`config.mk`:
```
export PLATFORM = asap7
export DESIGN_NAME = dmem_lsu
export DESIGN_NICKNAME = d
export VERILOG_FILES = /design/src/rtl/dmem_lsu.sv
export SDC_FILE = /design/constraint.sdc
export NUM_CORES = 1
export LEC_CHECK = 0
export ABC_AREA = 1
export BUFFER_PORTS_ARGS = -buffer_cell BUFx2_ASAP7_75t_R
export CAP_MARGIN = 0
export CORE_ASPECT_RATIO = 0.9
export CORE_MARGIN = 2
export CORE_UTILIZATION = 50
export CORNER = TC
export CTS_CLUSTER_DIAMETER = 20
export DETAILED_ROUTE_END_ITERATION = 8
export MAX_ROUTING_LAYER = M5
export PLACE_DENSITY = 0.77
export SKIP_LAST_GASP = 1
export SLEW_MARGIN = 20
export SYNTH_ARGS = -nofsm -noshare
export SYNTH_HDL_FRONTEND = slang
export SYNTH_SLANG_ARGS = --single-unit
```
`constraint.sdc`:
```
# times in ps, capacitances in fF
create_clock -name clk -period 610 [get_ports clk]
set_input_delay 122 -clock clk [delete_from_list [all_inputs] [get_ports clk]]
set_output_delay 122 -clock clk [all_outputs]
set_load 10 [all_outputs]
```
`src/rtl/dmem_lsu.sv`:
```
// Load/store unit driving a word-addressed data memory.
// Sub-word stores are done as read-modify-write.
module dmem_lsu #(
  parameter int DEPTH  = 2048,
  parameter int ADDR_W = 32
) (
  input  logic              clk,
  input  logic              rst,
  input  logic              req_valid,
  output logic              req_ready,
  input  logic              req_we,
  input  logic [1:0]        req_size,
  input  logic              req_unsigned,
  input  logic [ADDR_W-1:0] req_addr,
  input  logic [31:0]       req_wdata,
  output logic              resp_valid,
  input  logic              resp_ready,
  output logic [31:0]       resp_rdata,
  output logic              resp_err,
  output logic              mem_en,
  output logic              mem_rw,
  output logic [ADDR_W-1:0] mem_addr,
  output logic [31:0]       mem_wdata,
  input  logic [31:0]       mem_rdata
);

  localparam logic [ADDR_W-1:0] DEPTH_W = ADDR_W'(DEPTH);

  typedef enum logic [2:0] {
    IDLE,
    READ,
    CAPT,
    WRITE,
    RESP
  } state_t;

  typedef struct packed {
    logic              we;
    logic [1:0]        size;
    logic              uns;
    logic [1:0]        off;
    logic [ADDR_W-1:0] idx;
  } req_t;

  state_t            state;
  state_t            state_nxt;
  req_t              rq;
  logic [31:0]       word_q;
  logic [31:0]       rdata_q;
  logic              err_q;
  logic              accept;
  logic              bad;
  logic              sub_st;
  logic [ADDR_W-1:0] idx_in;

  function automatic logic [31:0] load_ext(
    input logic [31:0] w,
    input logic [1:0]  size,
    input logic        uns,
    input logic [1:0]  off
  );
    logic [7:0]  b;
    logic [15:0] h;
    logic [31:0] r;
    b = 8'(w >> {off, 3'b000});
    h = 16'(w >> {off[1], 4'b0000});
    unique case (size)
      2'b00:   r = uns ? {24'b0, b} : {{24{b[7]}}, b};
      2'b01:   r = uns ? {16'b0, h} : {{16{h[15]}}, h};
      default: r = w;
    endcase
    return r;
  endfunction

  // Replace one lane of the fetched word with right-aligned store data.
  function automatic logic [31:0] merge(
    input logic [31:0] w,
    input logic [31:0] d,
    input logic [1:0]  size,
    input logic [1:0]  off
  );
    logic [31:0] m;
    logic [31:0] s;
    if (size == 2'b00) begin
      m = 32'h0000_00ff << {off, 3'b000};
      s = {24'b0, d[7:0]} << {off, 3'b000};
    end else begin
      m = 32'h0000_ffff << {off[1], 4'b0000};
      s = {16'b0, d[15:0]} << {off[1], 4'b0000};
    end
    return (w & ~m) | (s & m);
  endfunction

  assign idx_in    = req_addr >> 2;
  assign req_ready = (state == IDLE) && !rst;
  assign accept    = req_valid && req_ready;
  assign sub_st    = req_we && (req_size != 2'b10);

  always_comb begin
    bad = 1'b0;
    unique case (req_size)
      2'b00:   bad = 1'b0;
      2'b01:   bad = req_addr[0];
      2'b10:   bad = |req_addr[1:0];
      default: bad = 1'b1;
    endcase
    if (idx_in >= DEPTH_W) bad = 1'b1;
  end

  always_ff @(posedge clk) begin
    if (rst) state <= IDLE;
    else     state <= state_nxt;
  end

  always_comb begin
    state_nxt  = state;
    mem_en     = 1'b0;
    mem_rw     = 1'b0;
    mem_addr   = '0;
    mem_wdata  = '0;
    resp_valid = 1'b0;
    unique case (state)
      IDLE: begin
        if (accept) begin
          if (bad)         state_nxt = RESP;
          else if (req_we && !sub_st)
                           state_nxt = WRITE;
          else             state_nxt = READ;
        end
      end
      READ: begin
        mem_en    = 1'b1;
        mem_addr  = rq.idx;
        state_nxt = CAPT;
      end
      CAPT: begin
        state_nxt = rq.we ? WRITE : RESP;
      end
      WRITE: begin
        mem_en    = 1'b1;
        mem_rw    = 1'b1;
        mem_addr  = rq.idx;
        mem_wdata = word_q;
        state_nxt = RESP;
      end
      RESP: begin
        resp_valid = 1'b1;
        if (resp_ready) state_nxt = IDLE;
      end
      default: state_nxt = IDLE;
    endcase
  end

  always_ff @(posedge clk) begin
    if (rst) begin
      rq      <= '0;
      word_q  <= '0;
      rdata_q <= '0;
      err_q   <= 1'b0;
    end else begin
      if (accept) begin
        rq.we   <= req_we;
        rq.size <= req_size;
        rq.uns  <= req_unsigned;
        rq.off  <= req_addr[1:0];
        rq.idx  <= idx_in;
        word_q  <= req_wdata;
        rdata_q <= '0;
        err_q   <= bad;
      end
      if (state == CAPT) begin
        if (rq.we)
          word_q <= merge(mem_rdata, word_q, rq.size, rq.off);
        else
          rdata_q <= load_ext(mem_rdata, rq.size, rq.uns, rq.off);
      end
    end
  end

  assign resp_rdata = rdata_q;
  assign resp_err   = err_q;

endmodule
```
==> results of run 1 <==
[per-stage QoR]
stage | total power, mW | hold WS, ps | utilization, % | cell area [sq um] | setup slack, ps
after floorplan | 0.788 | 62.6 | - | 99.5 | 195
after global placement | 0.843 | 64.3 | 58.8 | 113 | 180
after detailed placement | 0.845 | 65.1 | 58.8 | 113 | 173
after CTS | 0.959 | 64.8 | 59.8 | 115 | 137
after global routing | 0.994 | 66.6 | 60.1 | 115 | 118
final | 0.963 | 64.8 | 60.1 | 115 | 135
[state kept, by name, summed over array words and instances (netlist names)]
| name | cells |
|---|---|
| rq | 36 |
| resp_rdata | 32 |
| word_q | 32 |
| state | 3 |
| resp_err | 1 |
[area by class of cell]
| type | count | area [sq um] | share of cell area, % |
|---|---|---|---|
| multi-input combinational | 605 | 58.7 | 51.0 |
| sequential | 104 | 30.3 | 26.3 |
| timing repair buffer | 213 | 16.1 | 14.0 |
| inverter | 118 | 5.26 | 4.57 |
| tap | 96 | 2.80 | 2.43 |
| clock buffer | 15 | 1.81 | 1.57 |
| tie | 2 | 0.0875 | 0.0760 |
| clock inverter | 1 | 0.0729 | 0.0633 |
[critical path: stages, from the launching register on]
cell and delay [ps]:
DFFHQNx1_ASAP7_75t_R 74, INVx1_ASAP7_75t_R 24, NOR2x1_ASAP7_75t_R 22, NAND2x1_ASAP7_75t_R 16, BUFx3_ASAP7_75t_R 58, NOR2x1_ASAP7_75t_R 25, BUFx2_ASAP7_75t_R 42
[layout by cell type, fill, tap and decap left out, drive strengths merged]
master,Yosys,routed
AOI22,3,3
OAI21,57,57
OR4,1,1
OR3,17,17
NAND3,4,4
TIELO,1,2
AOI21,70,70
AND3,84,84
AND4,10,10
AND2,47,47
DFFHQN,104,104
NOR2,89,89
AOI211,7,7
OA21,29,29
NAND2,102,102
INV,118,119
AO21,84,84
NOR3,1,1
BUF,63,228
[final timing paths]
kind,cells past startpoint,slack (ps),endpoint
worst max-delay path,6,135,mem_wdata[14]
worst min-delay path,2,65,resp_err$_SDFFE_PP0P_
worst max register to register,6,175,resp_rdata[18]$_SDFF_PP0_
worst min register to register,2,65,resp_err$_SDFFE_PP0P_
[power groups by stage]
stage | Combinational (mW) | Clock (mW) | Sequential, mW
2_1_floorplan | 0.461 | 0 | 0.326
3_3_place_gp | 0.512 | 0 | 0.331
3_5_place_dp | 0.514 | 0 | 0.331
4_1_cts | 0.516 | 0.123 | 0.321
5_1_grt | 0.542 | 0.129 | 0.323
6_report | 0.520 | 0.122 | 0.321
[layer usage]
metal  GRT usage (%)  up-vias  share of wire (%)
M4              3.72      174                 12
M6                 -        0                  0
M1                 -     3204                  -
M3              16.0      511                 41
M2              21.7     4159                 37
M5              5.29        0                9.2
M7                 -        -                  0
[logic make-up (layout without fill, tap and decap cells)]
group	after synthesis	after routing	share of synthesized area [%]
compound gates	250	250	26.9
buf+inv	181	347	10.4
flops	104	104	30.5
other cells	1	2	0.0440
simple gates	355	355	32.1
[Yosys cell counts (all sizes together)]
cell type / instances / area, sq um
OR3: 17 / 1.49
AND4: 10 / 1.02
TIELO: 1 / 0.0437
BUF: 63 / 5.09
AO21: 84 / 7.35
NAND2: 102 / 9.10
AND3: 84 / 7.35
AND2: 47 / 4.11
OA21: 29 / 2.96
OR4: 1 / 0.102
AOI21: 70 / 8.16
NAND3: 4 / 0.642
AOI22: 3 / 0.437
NOR3: 1 / 0.160
OAI21: 57 / 6.65
DFFHQN: 104 / 30.3
AOI211: 7 / 1.22
INV: 118 / 5.25
NOR2: 89 / 7.96
==> implementation parameters, run 1 <==
Parameter                              Value

Die
  Ports    205
  Chip Width    18.9 microns
  Core outline area    192 sq um
  Vertical die dimension    17.4 microns
  Starting Density    51.8%
  Count of standard-cell rows    48
  Area of the die    328 sq um

Timing
  Worst-margin pin slew    221 ps
  Share of the cycle needed by the critical path after routing    77.8%
  Number of setup violations in the final report    0
  Fin. Hold Viols    0
  Final worst path period need    475 ps
  RSZ-0062 raised after global routing    no
  Maximum frequency from static timing analysis    2110 MHz
  Max-slew violation count    0
  Worst-case clock skew    5.24 ps
  Setup tns final    0 ps
  Worst-case headroom to the max-slew limit    31.0%

Synthesis
  Post-synthesis cell area    99.4 sq um
  Seq/Total Area, Yosys    30.5%
  Flip-flop and latch count after synthesis    104
  Post-synthesis average cell area    0.112 sq um
  Number of instances in the synthesized netlist    891
  Number of library cell types mapped by synthesis    25
  Number of warnings printed during yosys synthesis    1

Final layout
  Final net count    1157
  Number of diodes    0
  Number of filler instances in the final layout    1133
  Non-filler instance count after layout    1154
  Fraction of final layout cells sized beyond drive strength 1    30.0%
  Synth-to-layout area growth    15.8%

Power
  Switching power as a share of total power    47.3%
  Clock power share    12.7%
  Power per unit of standard cell area    8360 nW/um^2
  Sequential Power Share    33.3%
  Net switching power figure    0.455 mW
  Combinational Power Share    54.0%
  Worst supply voltage drop on vdd    2.72 mV
  P_leak    106 nW
  Design internal power    0.507 mW

Min path
  Hold_sp    resp_err$_SDFFE_PP0P_
  Hold Crit Class    register to register

Detailed routing
  Detailed-routing wirelength on M2    995 microns
  Post-detailed-route DRC marker count    0
  Average wire per cell in the routed design    2.31 microns
  Number of violations reported at the end of detailed-routing iteration 0    211
  Routed length on M4    319 microns
  Number of vias per cell after detailed routing    6.97
  Detailed-router iteration count before antenna repair    4
  Routed M3 length    1100 microns
  Routed vias    8048
  Antenna Nets Post-Route    0
  Final Routed Wirelength    2660 microns

Clock network
  Root Driver    BUFx4_ASAP7_75t_R
  Number of gates given a new drive strength after cts    0
  CTS tree    done
  Clock transition at path regs    29 ps
  Worst skew pair latency    68 ps
  Number of buffers created by CTS    9
  Clock Tree Buf Depth    2
  Number of levels the H-tree was split into    3
  Number of post-CTS setup repair buffers    0
  Hold buffer count at CTS    0
  Clock sink count    104

Critical path
  Required time worst endpoint    488 ps
  Worst-path fanout max    34
  Kind of launch point of the worst setup path    register
  Signal arrival time at the worst endpoint    353 ps
  Source of the critical timing path    state[2]$_SDFFE_PP0P_
  Crit path kind    register to primary output
  Critical path endpoint category    primary output
  RR Startpoint    rq[36]$_SDFFE_PP0P_

Outcome
  Run status    finished, final reports clean

Global route
  Sum of overflow across all layers after global routing    0
  Via count of the first global-routing pass    7213
  Largest net degree at the start of global routing    58
  Global-route wire length before repair    3950 microns
  Overall routing resource usage    12.3%

Flow run
  Max capacitance violation total    0

Place
  Detailed Place HPWL    2050 microns
  Buffers on Ports    202
  Placer's final routability congestion estimate    0.636
  Inst Count DP    1136
Power figures use the tool's default switching activity.
==> run 2, diff against run 1 <==
Settings changed: CORE_UTILIZATION 50 to 49, PLACE_DENSITY 0.77 to 0.78.
Clock period 610 ps to 385 ps, I/O delays scaled along.
==> implementation parameters, run 2 (synthesized netlist as in run 1, its figures left out) <==
Parameter                              Value

Detailed routing
  Detailed-routing wirelength on M2    971 microns (-2.4%)
  Routed M3 length    1190 microns (+8.0%)
  Number of violations reported at the end of detailed-routing iteration 0    199 (-5.7%)
  Antenna Nets Post-Route    0 (unchanged)
  Final Routed Wirelength    2750 microns (+3.3%)
  Routed vias    8298 (+3.1%)
  Routed length on M4    341 microns (+6.9%)
  Post-detailed-route DRC marker count    0 (unchanged)
  Average wire per cell in the routed design    2.34 microns (+1.6%)
  Number of vias per cell after detailed routing    7.07 (+1.4%)
  Detailed-router iteration count before antenna repair    4 (unchanged)

Global route
  Via count of the first global-routing pass    7438 (+3.1%)
  Sum of overflow across all layers after global routing    0 (unchanged)
  Largest net degree at the start of global routing    56 (-3.4%)
  Global-route wire length before repair    4050 microns (+2.6%)
  Overall routing resource usage    12.5% (+0.22 points)

Timing
  Min setup slack post-route    6.72 ps (-129 ps)
  Fin. Hold Viols    0 (unchanged)
  Final worst path period need    378 ps
  Maximum frequency from static timing analysis    2640 MHz
  Worst-margin pin slew    164 ps (-56.8 ps)
  Worst-case clock skew    5.87 ps (+0.627 ps)
  RSZ-0062 raised after global routing    yes
  Worst-case headroom to the max-slew limit    48.7% (+18 points)
  Worst Hold Margin    24.0 ps (-40.8 ps)
  Setup tns final    0 ps (unchanged)
  Share of the cycle needed by the critical path after routing    98.3%
  Max-slew violation count    0 (unchanged)
  Number of setup violations in the final report    0 (unchanged)

Place
  Buffers on Ports    202 (unchanged)
  Detailed Place HPWL    2130 microns (+3.7%)
  Worst setup slack after placement    43.8 ps (-129 ps)
  Placer's final routability congestion estimate    0.677 (+6.3%)

Die
  Area of the die    333 sq um (+1.6%)
  Vertical die dimension    17.5 microns (+0.78%)
  Starting Density    50.2% (-1.6 points)
  Chip Width    19.0 microns (+0.80%)
  Count of standard-cell rows    49 (+2.1%)
  Core outline area    198 sq um (+3.2%)
  Ports    205 (unchanged)

Critical path
  Signal arrival time at the worst endpoint    301 ps (-51 ps)
  Critical path endpoint category    primary output
  Crit path kind    register to primary output
  Required time worst endpoint    308 ps (-180 ps)
  Kind of launch point of the worst setup path    register
  Worst-path fanout max    16 (-53%)

Final layout
  Total area of sequential cells    30.3 sq um (unchanged)
  Max reg flops    36 (unchanged)
  Synth-to-layout area growth    19.9%
  Number of filler instances in the final layout    1097 (-3.2%)
  Fraction of final layout cells sized beyond drive strength 1    32.7% (+2.7 points)
  Commonest non-fill, non-tap cells in the layout    BUFx2_ASAP7_75t_R (183), INVx1_ASAP7_75t_R (112), DFFHQNx1_ASAP7_75t_R (104)
  Reg with most FFs    rq
  Final net count    1174 (+1.5%)
  Commonest non-fill, non-tap cell in the layout    BUFx2_ASAP7_75t_R
  Number of diodes    0 (unchanged)
  Area of the multi-input gates    59.7 sq um (+1.7%)

Power
  P_leak    114 nW (+7.1%)
  Worst supply voltage drop on vdd    4.46 mV (+64%)
  Power per unit of standard cell area    13100 nW/um^2 (+57%)

Flow run
  Max capacitance violation total    0 (unchanged)

Clock network
  Number of buffers created by CTS    9 (unchanged)
  Number of levels the H-tree was split into    3 (unchanged)
  Hold buffer count at CTS    0 (unchanged)
  Clock Tree Buf Depth    2 (unchanged)
  Clock transition at path regs    31 ps (+2 ps)
  Worst skew pair latency    70 ps (about the same)
  Root Driver    BUFx4_ASAP7_75t_R
  CTS tree    done
  Clock sink count    104 (unchanged)

Min path
  Hold Crit Class    input port to register

Outcome
  Run status    finished, final reports clean
==> run 2: cell types whose count changed in the layout (fill, tap and decap cells not counted), moves of 2 or more <==
cell,before,now
NOR2x1_ASAP7_75t_R,86,70
BUFx4f_ASAP7_75t_R,2,17
BUFx3_ASAP7_75t_R,9,26
BUFx10_ASAP7_75t_R,0,2
BUFx6f_ASAP7_75t_R,0,3
BUFx16f_ASAP7_75t_R,1,3
NOR2x2_ASAP7_75t_R,3,19
BUFx2_ASAP7_75t_R,205,183
==> run 2: worst max-delay path: stages (launching register included) <==
cell and delay (ps):
DFFHQNx1_ASAP7_75t_R 61, INVx1_ASAP7_75t_R 19, NOR2x1_ASAP7_75t_R 24, NAND2x2_ASAP7_75t_R 30
BUFx16f_ASAP7_75t_R 30, NOR2x1_ASAP7_75t_R 18, BUFx3_ASAP7_75t_R 32
==> run 2: report_power, final <==
group | leakage [nW] | switching [mW] | internal [mW]
Sequential | 23.1 | 0.0453 | 0.463
Clock | 2.67 | 0.112 | 0.0939
Combinational | 88.1 | 0.584 | 0.266
==> run 2: worst paths after layout <==
check,end,from,slack [ps],cells after the start
max,mem_wdata[30],state[2]$_SDFFE_PP0P_,7,6
min,rq[4]$_SDFFE_PP0P_,req_addr[6],24,2
max reg2reg,word_q[27]$_SDFF_PP0_,state[0]$_SDFFE_PP0P_,37,8
min reg2reg,rq[35]$_SDFFE_PP0P_,rq[35]$_SDFFE_PP0P_,65,1
==> run 2: stage by stage <==
stage | total power [mW] | area (sq um) | std cells | util, %
2_1_floorplan | 1.25 | 99.5 | 892 | -
3_3_place_gp | 1.35 | 114 | 1149 | 57.6
3_5_place_dp | 1.36 | 114 | 1149 | 57.6
4_1_cts | 1.55 | 116 | 1166 | 58.7
5_1_grt | 1.61 | 119 | 1173 | 60.2
6_report | 1.56 | 119 | 1173 | 60.2
==> run 2: final cells by class <==
cell class,count,share of cell area [%]
clock buffers,14,1.57
flip-flops and latches,104,25.4
well taps,98,2.40
tie cells,2,0.0734
inverters,118,4.42
repair buffers,230,15.9
multi-input cells,605,50.1
clock inverters,2,0.159
==> run 2: timing repair <==
item,4_1_cts,5_1_grt
gates cloned,0,1
setup buffers,1,4
pin swaps,1,2
resized for setup,7,52
setup endpoints to repair,31,31
==> run 2: routing by layer <==
layer | part of all wire, % | vias up | global-route usage, %
M1 | - | 3238 | -
M2 | 35 | 4299 | 21.9
M3 | 43 | 593 | 17.0
M4 | 12 | 168 | 3.36
M5 | 9.0 | 0 | 5.25
M6 | 0 | 0 | -
M7 | 0 | - | -
